--- src/rtl/serial_adder_ctrl.sv ---
// Bit-serial add/subtract engine: one full-adder cell reused LSB-first for WIDTH
// cycles, with a start/busy/done handshake toward the requester.
module serial_adder_ctrl #(
  parameter int WIDTH = 4
) (
  input  logic             clk,
  input  logic             rst_n,
  input  logic             start,
  input  logic             sub,
  input  logic [WIDTH-1:0] a,
  input  logic [WIDTH-1:0] b,
  input  logic             cin,
  output logic             busy,
  output logic             done,
  output logic [WIDTH-1:0] sum,
  output logic             cout,
  output logic             ovf
);

  localparam int CW = $clog2(WIDTH);
  localparam logic [CW-1:0] LAST = CW'(WIDTH - 1);

  typedef enum logic [1:0] {
    S_IDLE,
    S_RUN,
    S_DONE
  } state_t;

  state_t         state;
  state_t         state_next;
  logic [CW-1:0]  cnt;
  logic [WIDTH-1:0] a_r;
  logic [WIDTH-1:0] b_r;
  logic           carry;
  logic [WIDTH-1:0] work;
  logic [WIDTH-1:0] work_next;
  logic           bit_s;
  logic           bit_c;
  logic           last_bit;

  always_ff @(posedge clk) begin
    if (!rst_n) state <= S_IDLE;
    else        state <= state_next;
  end

  always_comb begin
    state_next = state;
    case (state)
      S_IDLE: if (start) state_next = S_RUN;
      S_RUN:  if (last_bit) state_next = S_DONE;
      S_DONE: state_next = S_IDLE;
      default: state_next = S_IDLE;
    endcase
  end

  // The shared 1-bit full-adder cell, fed by the bit the counter points at.
  always_comb begin
    bit_s     = carry ^ a_r[cnt] ^ b_r[cnt];
    bit_c     = (a_r[cnt] & b_r[cnt]) | (a_r[cnt] & carry) | (b_r[cnt] & carry);
    last_bit  = (cnt == LAST);
    work_next = work;
    work_next[cnt] = bit_s;
  end

  // Subtraction is a + ~b + 1, so the borrow-free flag falls out as cout.
  always_ff @(posedge clk) begin
    if (!rst_n) begin
      cnt   <= '0;
      a_r   <= '0;
      b_r   <= '0;
      carry <= 1'b0;
      work  <= '0;
      sum   <= '0;
      cout  <= 1'b0;
      ovf   <= 1'b0;
    end else begin
      case (state)
        S_IDLE: begin
          if (start) begin
            a_r   <= a;
            b_r   <= sub ? ~b : b;
            carry <= sub ? 1'b1 : cin;
            cnt   <= '0;
          end
        end
        S_RUN: begin
          work  <= work_next;
          carry <= bit_c;
          if (last_bit) begin
            sum  <= work_next;
            cout <= bit_c;
            ovf  <= carry ^ bit_c;
          end else begin
            cnt <= cnt + CW'(1);
          end
        end
        default: ;
      endcase
    end
  end

  assign busy = (state != S_IDLE);
  assign done = (state == S_DONE);

endmodule

--- config.mk ---
export PLATFORM = ihp-sg13g2
export DESIGN_NAME = serial_adder_ctrl
export DESIGN_NICKNAME = d
export VERILOG_FILES = /design/src/rtl/serial_adder_ctrl.sv
export SDC_FILE = /design/constraint.sdc
export NUM_CORES = 1
export LEC_CHECK = 0
export CAP_MARGIN = 10
export CORE_MARGIN = 35
export CORE_UTILIZATION = 50
export CTS_BUF_LIST = sg13g2_buf_4
export DETAILED_ROUTE_END_ITERATION = 6
export DONT_BUFFER_PORTS = 1
export GPL_TIMING_DRIVEN = 1
export PLACE_DENSITY_LB_ADDON = 0.3
export SKIP_LAST_GASP = 1
export SLEW_MARGIN = 20
export SYNTH_ARGS = -nofsm -noshare
export SYNTH_HDL_FRONTEND = slang
export SYNTH_SLANG_ARGS = --single-unit
--- constraint.sdc ---
create_clock -name clk -period 1.36 [get_ports clk]
set_clock_uncertainty 0.1 [all_clocks]
set_input_delay 0.136 -clock clk [delete_from_list [all_inputs] [get_ports clk]]
set_output_delay 0.136 -clock clk [all_outputs]
set_load 0.1 [all_outputs]
== After elaboration in Yosys (flattened, before gate mapping) ==
Cells that the tools add are included.
Word-level totals
  output and inout port bits: 8
  logic and storage cells: 53
  bits of input ports: 13
  register bits: 23
Cells by class
  bitwise operators: 9
  equal/unequal tests: 6
  $add $sub $neg: 1
  multiplexer cells: 17
  $lt $le $gt $ge: 2
  reductions and logical operators: 9
Operators with widths (count)
  two-way mux 2 bit: 4
  case mux 2 bit (2 select lines): 2
  AND reduction 2 bit: 4
  != test 2 bit (second input constant): 3
  two-way mux 1 bit: 5
  binary-select mux 1 bit (select 2 bit): 2
  bitwise mux 4 bit: 1
  == test 2 bit (second input constant): 2
  two-way mux 4 bit: 1
  inverter 4 bit: 1
  nonzero test 2 bit: 2
  AND 1 bit: 3
  < comparator 2 x 3 -> 1 bit (second input constant): 1
  AND reduction 3 bit: 1
  bitwise XOR 1 bit: 3
  adder 2 x 1 -> 2 bit (second input constant): 1
  demux 1 bit (select 2 bit): 1
  == test 2 x 1 -> 1 bit (second input constant): 1
  greater-or-equal comparator 2 x 1 -> 1 bit (second input constant): 1
  zero test 2 bit: 1
  bitwise OR 1 bit: 2
  case mux 1 bit (2 select lines): 1
  logical AND 1 bit: 1

== Longest topological paths before layout ==
Gate-level depths: netlist of run 1.
  depth in word-level cells: 6
  depth in mapped cells: 6
  mapped depth without buffers: 5

== Worst setup path after synthesis of run 1 ==
Ideal clock, no wire load.
  path kind: reg2reg
  start point: register cnt[0]
  end point: register work[2]
  required time: 1144 ps
  slack: 170 ps
  arrival: 974 ps
  cell stages (with the launch flop): 7
  clock period less this slack: 1190 ps
  cells stage by stage: dfrbpq_1 -> buf_16 -> mux4_1 -> xor2_1 -> xnor2_1 -> mux2_1 -> and2_1
Between the ends
  longest elaborated chain between the ends: 5
  elaborated cells between the ends (all ways): 12
  those cells by class: order compare (2); mux (7); bitwise (2); reduce/logical (1)
Ends and longest elaborated chain
  start, declared: line 31  | logic [CW-1:0] cnt;
  start signal, assigned: line 94  | cnt <= cnt + CW'(1);
  < comparator 2 x 3 -> 1 bit (not written as such) (tied with other cells): line 62  | work_next[cnt] = bit_s;
  logical AND 1 bit (not written as such) or two-way mux 1 bit (tied branches): line 62, 58
  two-way mux 1 bit (not written as such) or bitwise XOR 1 bit (tied branches): line 62, 58
  demux 1 bit (select 2 bit) or bitwise XOR 1 bit (tied branches): line 62, 58
  bitwise mux 4 bit (*): line 62
  end signal, assigned: line 87  | work <= work_next;
  end, declared: line 35  | logic [WIDTH-1:0] work;
Every way passes the cells marked *; elsewhere a longest branch is shown, timed or not. The select of a mux whose other input is x is not followed.
A chain may end at the register's enable or synchronous reset.

== Final worst setup path of run 1 ==
Same ends and word-level chain as after synthesis.

==> metrics.txt, run 1 <==
Final Wtd Congestion=0.469; H-tree depth=2; DR iter-0 viols=26; Die H=133 um; TritonRoute pass-1 iters=3; reg2reg end=work[2]; sequential share of the synthesized area=53.7%; TritonCTS clock tree=done; Synth Register Bits=22; CTS Buf Count=5; CP max FO=4; total congestion overflow=0; Routed Antenna Nets=0; WHS Path Cells=2; final net count=173; DR vias/cell=5.17; Critical path buffers and inverters=0; setup TNS=0 ps; DP Cell Count=148; worst path required time=1340 ps; Netlist cell types=22; outcome=completed; min-delay src=rst_n; Max-Cap Viols=0; post_cts resized=0; Mean Syn Cell Area=17.2 um^2; family with the most delay on the worst path=multiplexers; Slew HR=82.6%; final instance area=0.00236 mm^2; pin count of the biggest net entering global routing=9; area of placed instances=0.00219 mm^2; RSZ-0062 raised after global routing=no; Post-Syn Area=0.00201 mm^2; Root Driver=buf_4; WL Metal3=1370 um; diode count=0; Slew @ Worst Pin=437 ps; tap cells=0; reg2reg path depth=5; Layout area overhead=17.4%; Hold Path Class=in -> reg; fin crit share=90.8%; P_leak=0.100 uW; total number of vias=827; slowest CP cell=mux4_1; vias in the first global route=844; Levels on crit path=5; initial antenna violation count=0; Max IR drop VDD=4.31 mV; PortBufs=0; max-slew violation count=0; core area=0.00380 mm^2; fin crit period=1240 ps; CTS clock-pin slew for the worst setup and hold paths=40 ps; row count=16; final hold violations=0; Reg2Reg Launch Point=cnt[0]; fmax=810 MHz; crit-path cells=mux4_1 > xor2_1 > xnor2_1 > mux2_1 > and2_1; wire length on Metal4=39 um; drt drc=0; crit end category=register; DP HPWL=2820 um; WL/cell=21.8 um; yosys warns=1; R2R setup slack=120 ps; final wirelength=3490 um; total power=1320 uW; DR top layer=Metal4; clock latency on the worst-skew pair=190 ps; final setup fails=0; Setup CP Type=reg -> reg; Sink Count=22; Power per Cell Area=560 mW/mm^2; Die W=133 um; Synth Instances=117; Critical Path AT=1210 ps; startpoint class of the critical path=register; # fillers=202; Die ar.=0.0178 mm^2; first-pass GRT wire length=5220 um; Metal2 Wirelength=2080 um; non-filler cells in the finished layout=160; crit-path max cell delay=280 ps; layout cell share with drive strength beyond 1=4.38%; # IOs=21; hold path endpoint=sum[2]; max-fanout violation count=0; initial core utilization=52.8%; GR Util All Layers=2.63%; clk buf depth=2
## final cells by class
type	count	area, um^2	area share, %
Tie cell	22	160	6.77
Clock inverter	2	10.9	0.462
Timing Repair Buffer	20	192	8.15
Inverter	4	21.8	0.923
Sequential cell	22	1080	45.7
Multi-Input combinational cell	85	824	34.9
Clock buffer	5	72.6	3.08
## report_power, final
group / internal [uW] / switching, uW
combinational: 52.2 / 71.3
sequential: 909 / 12.7
clock: 140 / 136
total: 1100 / 220
## worst max-delay path by stage
stage                          to   start  slack, ps
final                     work[2]  cnt[0]        120
after global routing      work[2]  cnt[0]         80
after CTS                 work[2]  cnt[0]        120
after detailed placement  work[2]  cnt[0]        140
after global placement    work[2]  cnt[0]        170
after floorplan           work[2]  cnt[0]        170
## placed cells by master, fill, tap and decap left out
cell,netlist,final
a21oi_1,19,19
and2_1,2,2
buf_4,0,5
inv_1,4,6
tiehi,1,22
or2_1,2,2
buf_2,2,1
nor2b_1,3,3
dlygate4sd3_1,0,5
xnor2_1,5,5
o21ai_1,13,13
nand2_1,17,17
nor3_1,3,3
mux2_1,1,1
mux4_1,2,2
or2_2,1,1
buf_1,2,14
nand2b_1,2,2
nand3b_1,1,1
xor2_1,1,1
nand3_1,1,1
nor2_1,12,12
dfrbpq_1,22,22
## registers in the layout (all words and copies together) (netlist names)
register	count
a_r	4
b_r	4
carry	1
cnt	2
cout	1
ovf	1
state	2
sum	4
work	3
## through the flow
step	utilization (%)	worst slack [ps]	hold slack [ps]
floorplan	-	170	123
global placement	57.7	171	128
detailed placement	57.7	141	128
CTS	62.0	124	46.4
global route	62.0	77.0	52.5
finish	62.0	125	42.2
## Yosys cell counts, drive strengths merged
cell | number | area, um^2
nand3b | 1 | 12.7
nand3 | 1 | 9.07
xor2 | 1 | 14.5
and2 | 2 | 18.1
tiehi | 1 | 7.26
mux2 | 1 | 18.1
mux4 | 2 | 76.2
or2 | 3 | 29.0
buf | 5 | 78.0
nor2 | 12 | 87.1
nand2b | 2 | 18.1
a21oi | 19 | 172
nand2 | 17 | 123
nor3 | 3 | 27.2
o21ai | 13 | 118
nor2b | 3 | 27.2
dfrbpq | 22 | 1080
xnor2 | 5 | 72.6
inv | 4 | 21.8
## routing by layer
metal   vias up  GRT usage [%]
Metal1      472              -
Metal2      347           6.94
Metal3        8           3.91
Metal4        0              0
Metal5        -              0
## logic make-up (layout without fill, tap and decap cells)
group,count (synthesis),in the layout,share of synthesized area [%]
and+or+nand+nor,44,44,17.5
AOI/OAI and AO/OA,32,32,14.5
DFF,22,22,53.7
buffers and inverters,9,31,4.97
xor gates and xnor gates,6,6,4.34
muxes,3,3,4.70
other,1,22,0.361
## worst register-to-register path: stages, from the launching register on
cell	delay [ps]
dfrbpq_1	240
mux4_1	280
xor2_1	120
xnor2_1	170
mux2_1	140
and2_1	80
## timing repair
item                      in CTS  in global routing
setup buffers                  0                  0
hold endpoints to repair       9                  0
hold buffers                   5                  0
No activity file was read; power rests on OpenSTA's default activity.
==> run 2, diff against run 1 <==
--- a/config.mk
+++ b/config.mk
@@ -6,7 +6,7 @@
 export NUM_CORES = 1
 export LEC_CHECK = 0
 export CAP_MARGIN = 10
-export CORE_MARGIN = 35
+export CORE_MARGIN = 25
 export CORE_UTILIZATION = 50
 export CTS_BUF_LIST = sg13g2_buf_4
 export DETAILED_ROUTE_END_ITERATION = 6
==> run 2 against run 1 <==
Register-to-register slack improved by 20 ps. Combinational power is essentially flat. Routed wire length decreased by 6.7%. Clock power up 2%. Fmax grew 1.3%. Sequential power about the same. Hold slack better by 9.0 ps. Utilization up 0.095 points. Flip-flop and latch count stayed put. Cell count stayed put. Critical endpoint unchanged. Largest power group unchanged.
==> metrics.txt, run 2 (same netlist as run 1, synthesis figures left out) <==
TritonCTS clock tree=done; fmax=820 MHz; Critical path buffers and inverters=0; DP HPWL=2630 um; PortBufs=0; WL/cell=20.3 um; top flop regs=a_r: 4 flops, b_r: 4 flops, sum: 4 flops; area of placed instances=0.00220 mm^2; Post-CTS Setup Bufs=0; total power=1330 uW; CP max FO=4; tap cells=0; # fillers=203; Hold Path Class=in -> reg; CTS clock-pin slew for the worst setup and hold paths=40 ps; total number of vias=838; Levels on crit path=5; Routed Antenna Nets=0; clk buf depth=2; final wirelength=3250 um; Slew @ Worst Pin=422 ps; Layout area overhead=17.6%; crit-path cells=mux4_1 > xor2_1 > xnor2_1 > mux2_1 > and2_1; CTS Buf Count=5; P_leak=0.0997 uW; Final Wtd Congestion=0.496; crit-path max cell delay=280 ps; layout cell share with drive strength beyond 1=5.63%; slowest CP cell=mux4_1; max-fanout violation count=0; first-pass GRT wire length=5220 um; reg2reg end=work[2]; Die H=113 um; fin crit share=89.7%; diode count=0; crit end category=register; final instance area=0.00236 mm^2; max-slew violation count=0; core area=0.00380 mm^2; row count=16; initial core utilization=52.8%; final net count=173; final hold violations=0; Root Driver=buf_4; drt drc=0; setup TNS=0 ps; outcome=completed; Reg2Reg Launch Point=cnt[0]; DR vias/cell=5.24; fin crit period=1220 ps; Slew HR=83.2%; H-tree depth=2; worst path required time=1330 ps; Max-Cap Viols=0; Setup CP Type=reg -> reg; Critical Path AT=1190 ps; Max IR drop VDD=2.38 mV; Power per Cell Area=561 mW/mm^2; total congestion overflow=0; startpoint class of the critical path=register; start point of the critical path=cnt[0]; family with the most delay on the worst path=multiplexers; RSZ-0062 raised after global routing=no; pin count of the biggest net entering global routing=9; DR iter-0 viols=59; Die ar.=0.0129 mm^2; clock latency on the worst-skew pair=190 ps; final setup fails=0; most frequent cells in the layout=dfrbpq_1, tiehi, a21oi_1; R2R setup slack=140 ps; Die W=113 um; vias in the first global route=864; GR Util All Layers=3.75%; reg2reg path depth=5; end point of the critical path=work[2]; Sink Count=22; # IOs=21; initial antenna violation count=0; TritonRoute pass-1 iters=4
==> run 2: cell types whose count changed in the layout (fill, tap and decap cells not counted) <==
cell,before,now
buf_1,14,12
buf_2,1,3
==> run 2: where the power goes <==
group	switching [uW]	total [uW]	internal, uW
logic	70.6	123	52.5
registers	12.7	921	909
clock network	142	281	140
==> run 2: layer usage <==
metal   track usage, %  part of all wire [%]  wire [um]
Metal2            10.1                    60       1940
Metal3            5.44                    40       1300
Metal4               0                  0.43         14
Metal5               0                     0          0
==> run 2: final cells by class <==
class	instances	area, um^2	share of cell area [%]
Multi-Input combinational cell	85	824	34.9
Sequential cell	22	1080	45.6
Inverter	4	21.8	0.922
Clock inverter	2	10.9	0.461
Clock buffer	5	72.6	3.07
Tie cell	22	160	6.76
Timing Repair Buffer	20	196	8.29
==> run 2: metrics by stage <==
| stage | instances | setup WS (ps) | hold slack (ps) | utilization [%] |
|---|---|---|---|---|
| final | 160 | 140 | 51.2 | 62.1 |
| after CTS | 160 | 133 | 46.4 | 62.1 |
| after global routing | 160 | 53.9 | 61.5 | 62.1 |
| after detailed placement | 148 | 149 | 129 | 57.8 |
| after global placement | 148 | 177 | 127 | 57.8 |
| after floorplan | 138 | 170 | 123 | - |
==> run 2: how the worst min path moves through the flow <==
stage / start / to / slack [ps] / cells after the start
finish: rst_n / sum[0] / 50 / 2
global route: b[0] / b_r[0] / 60 / 4
CTS: b[3] / b_r[3] / 50 / 4
detailed placement: rst_n / work[2] / 130 / 1
global placement: rst_n / work[2] / 130 / 1
floorplan: rst_n / work[2] / 120 / 1
==> run 2: repair_timing <==
| item | in CTS | in global routing |
|---|---|---|
| endpoints found under the setup margin | 0 | 0 |
| endpoints found under the hold margin | 9 | 0 |
| hold buffers | 5 | 0 |
| gates resized for setup | 0 | 0 |
==> run 3, diff against run 2 <==
==> constraint.sdc (replaced) <==
create_clock -name clk -period 1.36 [get_ports clk]
set_clock_uncertainty 0.1 [all_clocks]
set_input_delay 0.204 -clock clk [delete_from_list [all_inputs] [get_ports clk]]
set_output_delay 0.204 -clock clk [all_outputs]
set_load 0.1 [all_outputs]
==> run 3 against run 2 <==
Count of clock-buffer cells in the layout stayed put. First-iteration DRC count is 6.8% lower. Cell count is 1.9% lower. Sequential share of layout area is 1.0 points higher. Worst setup slack worse by 35 ps. Routed wire length stayed put. Global-route usage is 0.073 points higher. Hold slack worse by 44 ps. Sequential power hardly changed. Cell area is 2.2% lower. Critical path type unchanged.
==> metrics.txt, run 3 (same netlist as run 1, synthesis figures left out) <==
Critical Path AT=1230 ps; P_leak=0.0994 uW; H-tree depth=2; Multi-input gate area=824 um^2; row count=16; # fillers=219; diode count=0; reg2reg path depth=5; Reg2Reg Launch Point=cnt[0]; clock latency on the worst-skew pair=190 ps; Levels on crit path=5; family with the most delay on the worst path=multiplexers; CTS Hold Bufs=1; most frequent cells in the layout=dfrbpq_1, tiehi, a21oi_1; crit-path cells=mux4_1 > xor2_1 > xnor2_1 > mux2_1 > and2_1; drt drc=0; fmax=797 MHz; Setup CP Type=reg -> reg; Root Driver=buf_4; final hold violations=0; vias in the first global route=862; TritonRoute pass-1 iters=4; final wirelength=3250 um; Routed Antenna Nets=0; top flop regs=a_r: 4 flops, b_r: 4 flops, sum: 4 flops; Max-Cap Viols=0; final net count=170; CTS clock-pin slew for the worst setup and hold paths=40 ps; DR vias/cell=5.25; final setup fails=0; min-delay src=rst_n; Hold Path Class=in -> reg; Final WS setup=105 ps; max-slew violation count=0; worst path required time=1330 ps; max-fanout violation count=0; fin crit share=92.3%; core area=0.00380 mm^2; clk buf depth=2; outcome=completed; startpoint class of the critical path=register; total congestion overflow=0; first-pass GRT wire length=5210 um; crit-path max cell delay=290 ps; CP max FO=4; crit end category=register; pre-CTS setup slack=131 ps; post_cts resized=0; Post-CTS Setup Bufs=0; start point of the critical path=cnt[0]; R2R setup slack=110 ps; setup TNS=0 ps; FF/Latch Area=0.00108 mm^2; Critical path buffers and inverters=0; layout cell share with drive strength beyond 1=8.28%; Slew @ Worst Pin=421 ps; GR Util All Layers=3.83%; Slew HR=83.2%; initial core utilization=52.8%; slowest CP cell=mux4_1; Max IR drop VDD=8.64 mV; Die ar.=0.0129 mm^2; end point of the critical path=work[2]; TritonCTS clock tree=done; # IOs=21; Die W=113 um; Core Util, Final=60.8%; Final Wtd Congestion=0.495; pin count of the biggest net entering global routing=9; Sink Count=22; initial antenna violation count=0; RSZ-0062 raised after global routing=no; DP Cell Count=149; total number of vias=825; DR iter-0 viols=55; minimum hold slack=7.71 ps; fin crit period=1250 ps; WL/cell=20.7 um; tap cells=0; non-filler cells in the finished layout=157; Layout area overhead=15.1%; Power per Cell Area=571 mW/mm^2; Die H=113 um; PortBufs=0; CTS Buf Count=5; DP HPWL=2670 um; reg2reg end=work[2]
-- run 3: cell count changes in the layout (fill, tap and decap cells not counted) --
cell	previous run	this run
buf_2	3	7
dlygate4sd3_1	5	1
buf_1	12	9
-- run 3: report_power, final --
part / internal (uW) / switching (uW)
sequential: 909 / 12.9
clock: 140 / 141
combinational: 46.6 / 70.4
-- run 3: layout make-up --
class / count / share of cell area, %
clock buffers: 5 / 3.14
clock inverters: 2 / 0.471
inverters: 4 / 0.942
multi-input cells: 85 / 35.6
flip-flops and latches: 22 / 46.6
tie cells: 22 / 6.91
repair buffers: 17 / 6.28
-- run 3: per-stage QoR --
step / power (uW) / cell area, um^2
floorplan: 1030 / 2160
global placement: 1040 / 2210
detailed placement: 1050 / 2210
CTS: 1330 / 2310
global route: 1370 / 2310
finish: 1320 / 2310
-- run 3: worst min-delay path by stage --
stage	end	slack (ps)	cells past startpoint
after floorplan	sum[0]	170	2
after global placement	sum[2]	180	2
after detailed placement	sum[1]	190	2
after CTS	cout	3	2
after global routing	cout	0.7	2
final	cout	8	2
-- run 3: per-layer routing --
| layer | vias to the layer above | wire length [um] | track usage (%) |
|---|---|---|---|
| Metal5 | - | 0 | 0 |
| Metal4 | 0 | 30 | 0 |
| Metal3 | 9 | 1340 | 5.76 |
| Metal2 | 345 | 1880 | 10.1 |
| Metal1 | 471 | - | - |
